### config.mk
export PLATFORM = asap7
export DESIGN_NAME = reset_sequencer
export DESIGN_NICKNAME = d
export VERILOG_FILES = /design/src/rtl/reset_sequencer.sv
export SDC_FILE = /design/constraint.sdc
export NUM_CORES = 1
export LEC_CHECK = 0
export ABC_AREA = 1
export BUFFER_PORTS_ARGS = -buffer_cell BUFx2_ASAP7_75t_R
export CAP_MARGIN = 15
export CORE_MARGIN = 0.5
export CORE_UTILIZATION = 41
export CORNER = TC
export DETAILED_ROUTE_END_ITERATION = 8
export HOLD_SLACK_MARGIN = 5.0
export PLACE_DENSITY = 0.7
export SLEW_MARGIN = 5
export SYNTH_ARGS = -nofsm -noshare
export SYNTH_HDL_FRONTEND = slang
export SYNTH_SLANG_ARGS = --single-unit
### constraint.sdc
# times in ps, capacitances in fF
create_clock -name clk -period 710 [get_ports clk]
set_clock_uncertainty 20 [all_clocks]
set_input_delay 71 -clock clk [delete_from_list [all_inputs] [get_ports clk]]
set_output_delay 71 -clock clk [all_outputs]
set_load 10 [all_outputs]
### src/rtl/reset_sequencer.sv
// Reset sequencer: synchronizes reset release, then releases the peripheral
// reset and, a few cycles later, the core reset; supports soft re-sequencing.
module reset_sequencer #(
    parameter int SYNC_STAGES = 2,
    parameter int HOLD        = 16,
    parameter int STAGGER     = 4
) (
    input  logic       clk,
    input  logic       reset,
    input  logic       sw_req,
    output logic       rst_periph,
    output logic       rst_core,
    output logic       rst_done,
    output logic [7:0] seq_count
);

    localparam int MAXC = (HOLD > STAGGER) ? HOLD : STAGGER;
    localparam int CW   = $clog2(MAXC + 1);
    localparam logic [CW-1:0] HOLD_LAST = CW'(HOLD - 1);
    localparam logic [CW-1:0] STAG_LAST = CW'(STAGGER - 1);

    typedef enum logic [1:0] {
        ST_SYNC,
        ST_HOLD,
        ST_PERIPH,
        ST_RUN
    } state_t;

    state_t                 state;
    logic [CW-1:0]          count;
    logic [SYNC_STAGES-1:0] sync_chain;
    logic                   released;

    // Reset assertion is immediate; release is only seen through the chain
    always_ff @(posedge clk or negedge reset) begin
        if (!reset) begin
            sync_chain <= '0;
        end else begin
            sync_chain <= {sync_chain[SYNC_STAGES-2:0], 1'b1};
        end
    end

    assign released = sync_chain[SYNC_STAGES-1];

    // Output resets are updated on the same edge as the state change they belong to
    always_ff @(posedge clk or negedge reset) begin
        if (!reset) begin
            state      <= ST_SYNC;
            count      <= '0;
            rst_periph <= 1'b1;
            rst_core   <= 1'b1;
            rst_done   <= 1'b0;
            seq_count  <= 8'd0;
        end else begin
            case (state)
                ST_SYNC: begin
                    if (released) begin
                        state <= ST_HOLD;
                        count <= '0;
                    end
                end
                ST_HOLD: begin
                    if (count == HOLD_LAST) begin
                        state      <= ST_PERIPH;
                        count      <= '0;
                        rst_periph <= 1'b0;
                    end else begin
                        count <= count + CW'(1);
                    end
                end
                ST_PERIPH: begin
                    if (count == STAG_LAST) begin
                        state    <= ST_RUN;
                        count    <= '0;
                        rst_core <= 1'b0;
                        rst_done <= 1'b1;
                        if (seq_count != 8'hFF) begin
                            seq_count <= seq_count + 8'd1;
                        end
                    end else begin
                        count <= count + CW'(1);
                    end
                end
                ST_RUN: begin
                    if (sw_req) begin
                        state      <= ST_HOLD;
                        count      <= '0;
                        rst_periph <= 1'b1;
                        rst_core   <= 1'b1;
                        rst_done   <= 1'b0;
                    end
                end
                default: begin
                    state <= ST_SYNC;
                    count <= '0;
                end
            endcase
        end
    end

endmodule

# After elaboration in Yosys (flattened, before gate mapping)
# Cells that the tools add are included.
totals:
  wordCells: 45
  latch_bits: 0
  mem_bits_rw: 0
  regBits: 20
  output_inout_bits: 11
  mem_count: 0
  in_bits: 3
  mem_bits_ro: 0
op_classes:
  shift: 0
  div: 0
  eq_ne: 10
  n_mux: 18
  add_sub_neg: 2
  n_reduce_logical: 8
  mul: 0
  n_lt_le_gt_ge: 0
  bitwise_logic: 0
ops:
  columns: ["cell", "n"]
  rows:
  - ["$mux 5", 4]
  - ["$pmux 5 s4", 1]
  - ["$reduce_and 3->1", 3]
  - ["$add 8x1->8 const B", 1]
  - ["$mux 2", 4]
  - ["$ne 2x2->1 const B", 4]
  - ["$ne 8x8->1 const B", 1]
  - ["$pmux 2 s4", 1]
  - ["$pmux 1 s2", 3]
  - ["$add 5x1->5 const B", 1]
  - ["$eq 5x2->1 const B", 1]
  - ["$eq 5x4->1 const B", 1]
  - ["$mux 1", 5]
  - ["$eq 2x2->1 const B", 2]
  - ["$reduce_and 4->1", 1]
  - ["$reduce_bool 2->1", 2]
  - ["$eq 2x1->1 const B", 1]
  - ["$logic_not 2->1", 1]
  - ["$reduce_and 2->1", 1]

# Longest topological paths before layout
# Gate-level depths: netlist of the first run.
logic_depth:
  depth_word: 3
  ltp_mapped: 6
  ltp_nobuf: 6

# Worst setup path after synthesis of the first run
# Ideal clock, no wire load.
synth_timing:
  kind: "flip-flop to flip-flop"
  startpoint: "reg seq_count[4]"
  endpoint: "reg seq_count[1]"
  slack_ps: 460.4
  setup_time_ps: 25.1
  synth_period_minus_slack_ps: 249.6
  t_arrival_ps: 204.6
  required_ps: 664.9
  n_path_buf: 0
  stages_incl_launch_ff: 7
  path_cell_list: "DFFASRHQNx1 INVx2 NAND3x2 NOR2x1 AOI21x1 INVx4 OAI21x1"
synth_between:
  elab_chain_len: 2
synth_lines:
  columns: ["item", "line_no", "rtl"]
  rows:
  - ["start, declared", "14", "output logic [7:0] seq_count"]
  - ["start signal, assigned", "78", "seq_count <= seq_count + 8'd1;"]
  - ["$ne 8x8->1", "77", "if (seq_count != 8'hFF) begin"]
  - ["$reduce_and 3->1 (no source line)", null, null]
# No other way between the ends.
# A chain may end at the register's enable or synchronous reset.

# Worst setup path in the final report of the first run
layout_timing:
  startpoint: "reg seq_count[2]"
  endpoint: "out seq_count[2]"
# No word-level cell between the ends.

==> flow_summary.ini, run 1 <==
[outcome]
status = finished clean

[clock_tree]
cts_tree = built
insertion_delay_ps = 48
htreeDepth = 1
root_buffer = BUFx2
clk_pin_slew_worst_paths_ps = 38
cts_sinks = 20
cts_buffers = 3
postCtsSetupRepairBufs = 0
cts.path.max_buffers = 2

[sta]
setup_slack_ps = 410
max_freq_mhz = 3330
tightest_slew_ps = 88.2
hold_viol_final = 0
slew_headroom_pct = 72.4
drv_slew = 0
setup_viol = 0
rsz0062_at_grt = no
period_share_pct = 42.3
period_needed_ps = 300
setup-tns-final_ps = 0

[flow_run]
maxCapViolCount = 0

[logic_synthesis]
synth_cell_types = 22
synth_area_um2 = 17.1
synth_cells = 112
seq_area_frac_synth_pct = 44.3
synth_top_cell_by_area = DFFASRHQNx1
avgSynthCellArea_um2 = 0.153
ys_seq_elements = 20
async_flop_share_pct = 100
synth_area_leaders = DFFASRHQNx1 44%, OAI21x1 10%, XOR2x2 8.4%
yosysWarnings = 1
ys.flop_type = DFFASRHQNx1
yosysTopAreaCellShare_pct = 44.3

[drt]
drt_iter0_drc = 17
via_per_inst = 5.30
drc = 0
dr_total_vias = 1039
ant_nets = 0
routed_wl_um = 230
wl_m4_um = 12
wl_m3_um = 112
wire_per_inst_um = 1.17
wl_m2_um = 96
dr.pass1.iters = 2

[power]
swShare_pct = 48.1
seqPwrFrac_pct = 37.5
power.internal_mw = 0.0629
total_power_mw = 0.121
clkPwrFrac_pct = 13.1
p_comb_share_pct = 49.4
p_per_area_nw_per_um2 = 5870
power.net_switching_mw = 0.0582
p_leak_nw = 14.5
irDropWorstVdd_mv = 1.84

[final_layout]
multi_input_area_um2 = 8.43
drive_gt1_share_pct = 30.0
nNetsFinal = 154
fillers = 206
final_util_pct = 52.2
antennaDiodeCount = 0
synthToLayoutAreaGrowth_pct = 20.6
area.sequential_um2 = 7.58

[worst_setup_path]
start_kind = flop
end_kind = output pin
critical_path_class = flop to output pin
crit_slowest_cell = DFFASRHQNx1
r2r-start = count[0]
crit_start = seq_count[2]
cp_max_fo = 3
crit_arrival_ps = 209
critPathRequiredTime_ps = 619
max_stage_delay_ps = 82
cp_cell_sequence = INVx1 -> BUFx2

[floorplan]
dieArea_um2 = 55.7
die_w_um = 7.46
coreArea_um2 = 39.6
std_cell_rows = 23
ioPinCount = 14
initial_core_util_pct = 43.3
die_h_um = 7.46

[hold_path]
hold_class = input port to async pin

[placed_design]
place_congestion = 0.497
port_buffers = 13
place_ws_ps = 450
dp_hpwl_um = 191

[global_routing]
grt_pass1_vias = 973
grt_max_degree = 21
grt_overflow_total = 0
grt_usage_pct = 5.66
grt_pass1_wl_um = 402
==> area by class of cell <==
cell class,count,area share [%]
repair buffers,14,4.94
tie cells,21,4.45
inverters,21,5.16
clock inverters,1,0.353
multi-input cells,70,40.8
well taps,46,6.50
flip-flops and latches,20,36.7
clock buffers,3,1.06
==> cell families after synthesis <==
| group | synth area share (%) |
|---|---|
| simple gates | 20.4 |
| compound gates | 18.4 |
| buf+inv | 6.22 |
| flops | 44.3 |
| xor+xnor | 10.4 |
| other cells | 0.256 |
==> registers in the layout (all words and copies together) (netlist names) <==
name        count
rst_core        1
sync_chain      2
rst_done        1
rst_periph      1
seq_count       8
state           2
count           5
==> what timing repair did <==
action	in CTS	in global routing
endpoints found under the hold margin	0	2
gates resized for setup	0	0
hold buffers	0	1
endpoints found under the setup margin	0	0
==> synthesized netlist by cell type, types with 2 or more instances <==
cell and n:
AND2x2 4, AND3x1 2, AO21x1 8, AOI21x1 6
DFFASRHQNx1 20, INVx1 15, INVx2 3, INVx3 2
NAND2x1 7, NAND3x2 2, NOR2x1 8, NOR2x2 3
OAI21x1 15, XOR2x2 9
==> through the flow <==
stage,cells,hold slack (ps),instance area (µm²)
after floorplan,132,24.3,18.0
after global placement,191,26.8,20.3
after detailed placement,191,27.9,20.3
after CTS,195,7.35,20.6
after global routing,196,20.6,20.6
final,196,20.2,20.6
==> worst paths after layout <==
check                           endpoint  slack [ps]  depth (start not counted)
setup / recovery            seq_count[2]         410                          2
hold / removal              seq_count[6]          20                          2
setup reg to reg            seq_count[5]         451                          5
hold reg to reg            sync_chain[1]          25                          1
max in group asynchronous       rst_core         597                          2
min in group clk           sync_chain[1]          25                          1
==> metal layers <==
metal	vias to the layer above	part of all wire [%]	global-route usage, %
M1	401	-	-
M2	584	42	13.7
M3	40	49	9.93
M4	14	5.2	1.77
M5	0	3.9	2.72
M6	0	0	0
M7	-	0	0
==> cell usage in the layout (no fill, tap or decap), types with 3 or more instances in the layout <==
master,Yosys,layout
AND2x2,4,4
TIEHIx1,1,21
NAND2x1,7,7
NOR2x1,8,8
INVx3,2,3
INVx1,15,15
OAI21x1,15,15
XOR2x2,9,9
AOI21x1,6,6
BUFx2,0,17
DFFASRHQNx1,20,20
INVx2,3,3
AO21x1,8,8
NOR2x2,3,3
==> worst max-delay path, delay by kind of cell, from the launching register on <==
family | cells | cell delay [ps]
flip-flops | 1 | 82
buffers and inverters | 2 | 77
==> power by group through the flow <==
| stage | clock [mW] | sequential, mW | combinational [mW] |
|---|---|---|---|
| floorplan | 0 | 0.0457 | 0.0529 |
| global placement | 0 | 0.0462 | 0.0597 |
| detailed placement | 0 | 0.0465 | 0.0601 |
| CTS | 0.0161 | 0.0455 | 0.0603 |
| global route | 0.0173 | 0.0460 | 0.0627 |
| finish | 0.0159 | 0.0454 | 0.0599 |
Note: power is estimated with default switching activity, not from simulation.
==> run 2, diff against run 1 <==
--- a/config.mk
+++ b/config.mk
@@ -13,7 +13,7 @@
 export CORNER = TC
 export DETAILED_ROUTE_END_ITERATION = 8
 export HOLD_SLACK_MARGIN = 5.0
-export PLACE_DENSITY = 0.7
+export PLACE_DENSITY = 0.72
 export SLEW_MARGIN = 5
 export SYNTH_ARGS = -nofsm -noshare
 export SYNTH_HDL_FRONTEND = slang
==> constraint.sdc (replaced) <==
# times in ps, capacitances in fF
create_clock -name clk -period 260 [get_ports clk]
set_clock_uncertainty 20 [all_clocks]
set_input_delay 26 -clock clk [delete_from_list [all_inputs] [get_ports clk]]
set_output_delay 26 -clock clk [all_outputs]
set_load 10 [all_outputs]
==> flow_summary.ini, run 2 (synthesis results as in run 1) <==
[outcome]
status = finished clean

[power]
swShare_pct = 46.8
irDropWorstVdd_mv = 4.82
seqPwrFrac_pct = 35.8
power.internal_mw = 0.181
power.net_switching_mw = 0.159
p_leak_nw = 15.8
clkPwrFrac_pct = 11.4
p_comb_share_pct = 52.8
p_per_area_nw_per_um2 = 15900

[final_layout]
antennaDiodeCount = 0
largest-register = seq_count
mostFrequentLayoutCells = 21 x TIEHIx1, 20 x BUFx2, 20 x DFFASRHQNx1
nNetsFinal = 163
final_common_cell = TIEHIx1
largest_reg_flops = 8
fillers = 194
synthToLayoutAreaGrowth_pct = 24.9
drive_gt1_share_pct = 33.5
reg.largest.list = seq_count: 8 flops, count: 5 flops

[drt]
wl_m4_um = 15
drc = 0
drt_iter0_drc = 1
wire_per_inst_um = 1.21
dr_total_vias = 1037
ant_nets = 0
wl_m2_um = 101
dr.pass1.iters = 2
routed_wl_um = 247
wl_m3_um = 119
via_per_inst = 5.08

[clock_tree]
postCtsSetupRepairBufs = 0
cts_sinks = 20
cts_buffers = 3
cts_tree = built
clk_pin_slew_worst_paths_ps = 32
cts_resized = 0
htreeDepth = 1
root_buffer = BUFx2
hold_buffers = 4
cts.path.max_buffers = 2
insertion_delay_ps = 46

[global_routing]
grt_overflow_total = 0
grt_max_degree = 21
grt_pass1_wl_um = 446
grt_pass1_vias = 1055
grt_usage_pct = 6.26

[placed_design]
place_congestion = 0.473
dp_hpwl_um = 200
place_ws_ps = 9.68
port_buffers = 13

[floorplan]
std_cell_rows = 23
initial_core_util_pct = 43.3
die_h_um = 7.46
dieArea_um2 = 55.7
die_w_um = 7.46
ioPinCount = 14
coreArea_um2 = 39.6

[worst_setup_path]
r2r-start = seq_count[2]
start_kind = flop
critical_path_class = flop to output pin
critPathRequiredTime_ps = 214
crit_arrival_ps = 206
reg2reg_depth = 6
rrSetupSlack_ps = 14
r2r-end = seq_count[2]
end_kind = output pin
crit_start = seq_count[1]
cp_max_fo = 2
endpoint = seq_count[1]

[sta]
drv_slew = 0
setup_slack_ps = 8.50
period_share_pct = 96.7
hold_viol_final = 0
max_freq_mhz = 3980
rsz0062_at_grt = no
period_needed_ps = 252
slew_headroom_pct = 72.0
tightest_slew_ps = 89.4
setup_viol = 0
setup-tns-final_ps = 0

[flow_run]
maxCapViolCount = 0

[hold_path]
hold_class = input port to async pin
## run 2: how the worst min path moves through the flow
| stage | startpoint | end | slack (ps) | cells past startpoint |
|---|---|---|---|---|
| 2_1_floorplan | reset | rst_core | -21 | 0 |
| 3_3_place_gp | reset | seq_count[7] | 22 | 1 |
| 3_5_place_dp | reset | seq_count[6] | 22 | 1 |
| 4_1_cts | reset | count[3] | 12 | 4 |
| 5_1_grt | sw_req | rst_core | 11 | 4 |
| 6_report | reset | seq_count[7] | 12 | 4 |
## run 2: cell type report
type | count | area, µm² | share of cell area, %
multi-input cells | 70 | 8.43 | 39.4
flip-flops and latches | 20 | 7.58 | 35.5
repair buffers | 23 | 1.82 | 8.53
well taps | 46 | 1.34 | 6.28
inverters | 21 | 1.06 | 4.98
tie cells | 21 | 0.919 | 4.30
clock buffers | 3 | 0.219 | 1.02
## run 2: layer usage
metal | up-vias | part of all wire (%) | GRT usage (%)
M4 | 15 | 6.1 | 1.62
M2 | 565 | 41 | 14.9
M7 | - | 0 | 0
M3 | 38 | 48 | 11.3
M6 | 0 | 0 | 0
M5 | 0 | 4.0 | 3.19
M1 | 419 | - | -
## run 2: stage by stage
step	hold slack [ps]	util, %	instance area (µm²)	std cells	total power [mW]
after global placement	22.4	52.7	20.9	197	0.301
final	11.7	54.0	21.4	204	0.340
after detailed placement	22.0	52.7	20.9	197	0.304
after global routing	11.4	54.0	21.4	204	0.353
after CTS	12.3	54.0	21.4	204	0.342
after floorplan	-20.7	-	18.0	132	0.269
## run 2: worst max-delay path, stage by stage (launching register included)
cell and delay (ps):
DFFASRHQNx1 76, BUFx3 29, INVx1 14, BUFx2 40
## run 2: power by group through the flow
stage / combinational [mW] / sequential [mW] / clock, mW
2_1_floorplan: 0.144 / 0.125 / 0
3_3_place_gp: 0.177 / 0.124 / 0
3_5_place_dp: 0.179 / 0.125 / 0
4_1_cts: 0.180 / 0.122 / 0.0393
5_1_grt: 0.187 / 0.124 / 0.0415
6_report: 0.180 / 0.122 / 0.0386
==> run 3, diff against run 2 <==
--- a/config.mk
+++ b/config.mk
@@ -8,12 +8,15 @@
 export ABC_AREA = 1
 export BUFFER_PORTS_ARGS = -buffer_cell BUFx2_ASAP7_75t_R
 export CAP_MARGIN = 15
+export CELL_PAD_IN_SITES_DETAIL_PLACEMENT = 0
+export CELL_PAD_IN_SITES_GLOBAL_PLACEMENT = 1
 export CORE_MARGIN = 0.5
 export CORE_UTILIZATION = 41
 export CORNER = TC
 export DETAILED_ROUTE_END_ITERATION = 8
 export HOLD_SLACK_MARGIN = 5.0
-export PLACE_DENSITY = 0.72
+export PLACE_DENSITY = 0.83
+export RECOVER_POWER = 100
 export SLEW_MARGIN = 5
 export SYNTH_ARGS = -nofsm -noshare
 export SYNTH_HDL_FRONTEND = slang
==> flow_summary.ini, run 3 (synthesis results as in run 1) <==
[worst_setup_path]
cp_cell_sequence = INVx1 -> BUFx2
path_delay_family = flip-flops
crit_arrival_ps = 201
end_kind = output pin
cp_max_fo = 3
max_stage_delay_ps = 80
start_kind = flop
critical_path_class = flop to output pin
critPathRequiredTime_ps = 214
cp_num_buf_inv = 2
crit_slowest_cell = DFFASRHQNx1

[sta]
setup-tns-final_ps = 0
tightest_slew_ps = 96.8
rsz0062_at_grt = no
max_freq_mhz = 4050
hold_viol_final = 0
setup_slack_ps = 12.9
period_share_pct = 95.0
setup_viol = 0
slew_headroom_pct = 69.8
period_needed_ps = 247
drv_slew = 0

[drt]
top_layer = M5
dr_total_vias = 1075
via_per_inst = 5.30
wl_m2_um = 100
routed_wl_um = 252
drt_iter0_drc = 21
wire_per_inst_um = 1.24
drc = 0
wl_m3_um = 126
dr.pass1.iters = 2
wl_m4_um = 16
ant_nets = 0

[final_layout]
area.sequential_um2 = 7.58
mostFrequentLayoutCells = 21 x BUFx2, 21 x TIEHIx1, 20 x DFFASRHQNx1
multi_input_area_um2 = 8.43
synthToLayoutAreaGrowth_pct = 23.7
nNetsFinal = 162
final_cells = 203
fillers = 208
reg.largest.list = seq_count: 8 flops, count: 5 flops
antennaDiodeCount = 0
largest_reg_flops = 8
fin_area_um2 = 21.2
drive_gt1_share_pct = 31.2
largest-register = seq_count

[placed_design]
dpl_cell_area_um2 = 20.7
place_ws_ps = 16.4
dpl.cell_count = 196
port_buffers = 13
dp_hpwl_um = 197
place_congestion = 0.473

[clock_tree]
insertion_delay_ps = 46
cts_sinks = 20
cts_resized = 0
cts.path.max_buffers = 2
cts_tree = built
hold_buffers = 4
clk_pin_slew_worst_paths_ps = 34
root_buffer = BUFx2
htreeDepth = 1
postCtsSetupRepairBufs = 0
cts_buffers = 3

[floorplan]
die_h_um = 7.46
initial_core_util_pct = 43.3
die_w_um = 7.46
coreArea_um2 = 39.6
std_cell_rows = 23
dieArea_um2 = 55.7
ioPinCount = 14

[flow_run]
maxCapViolCount = 0

[global_routing]
grt_usage_pct = 6.32
grt_pass1_wl_um = 446
grt_max_degree = 21
grt_pass1_vias = 1053
grt_overflow_total = 0

[power]
p_leak_nw = 15.3
irDropWorstVdd_mv = 5.25
total_power_mw = 0.333
p_per_area_nw_per_um2 = 15800

[hold_path]
hold_class = input port to flop

[outcome]
status = finished clean
-- run 3: cell count changes in the layout (fill, tap and decap cells not counted), sizes merged --
cell,before,now
BUF,26,25
-- run 3: tightest hold or removal path, delay by kind of cell --
kind | cells | cell delay (ps)
AOI/OAI and AO/OA | 1 | 18
buffers and inverters | 2 | 33
and+or+nand+nor | 1 | 20
-- run 3: path summary, 6_finish.rpt --
check / startpoint / end / slack [ps] / cells past startpoint
max: seq_count[2] / seq_count[2] / 13 / 2
min: sw_req / rst_core / 11 / 4
max reg2reg: seq_count[2] / seq_count[3] / 18 / 6
min reg2reg: sync_chain[0] / sync_chain[1] / 22 / 1
max in group asynchronous: reset / rst_core / 153 / 4
min in group asynchronous: reset / seq_count[5] / 12 / 4
-- run 3: layout make-up --
cell class / count / share of cell area (%)
Clock buffer: 3 / 1.03
Inverter: 21 / 4.82
Multi-Input combinational cell: 70 / 39.8
Sequential cell: 20 / 35.8
Tap cell: 46 / 6.34
Tie cell: 21 / 4.34
Timing Repair Buffer: 22 / 7.85
-- run 3: per-layer routing --
| metal | track usage (%) | up-vias |
|---|---|---|
| M1 | - | 415 |
| M2 | 14.9 | 601 |
| M3 | 11.8 | 43 |
| M4 | 1.70 | 16 |
| M5 | 2.80 | 0 |
| M6 | 0 | 0 |
| M7 | 0 | - |
-- run 3: per-stage QoR --
step,hold slack [ps],utilization [%]
2_1_floorplan,-20.7,-
3_3_place_gp,23.6,52.4
3_5_place_dp,23.7,52.4
4_1_cts,10.2,53.6
5_1_grt,8.91,53.5
6_report,11.2,53.5
-- run 3: report_power, final --
part	switching [mW]	internal, mW	total (mW)
sequential	0.0257	0.0983	0.124
combinational	0.106	0.0645	0.170
clock	0.0272	0.0121	0.0393
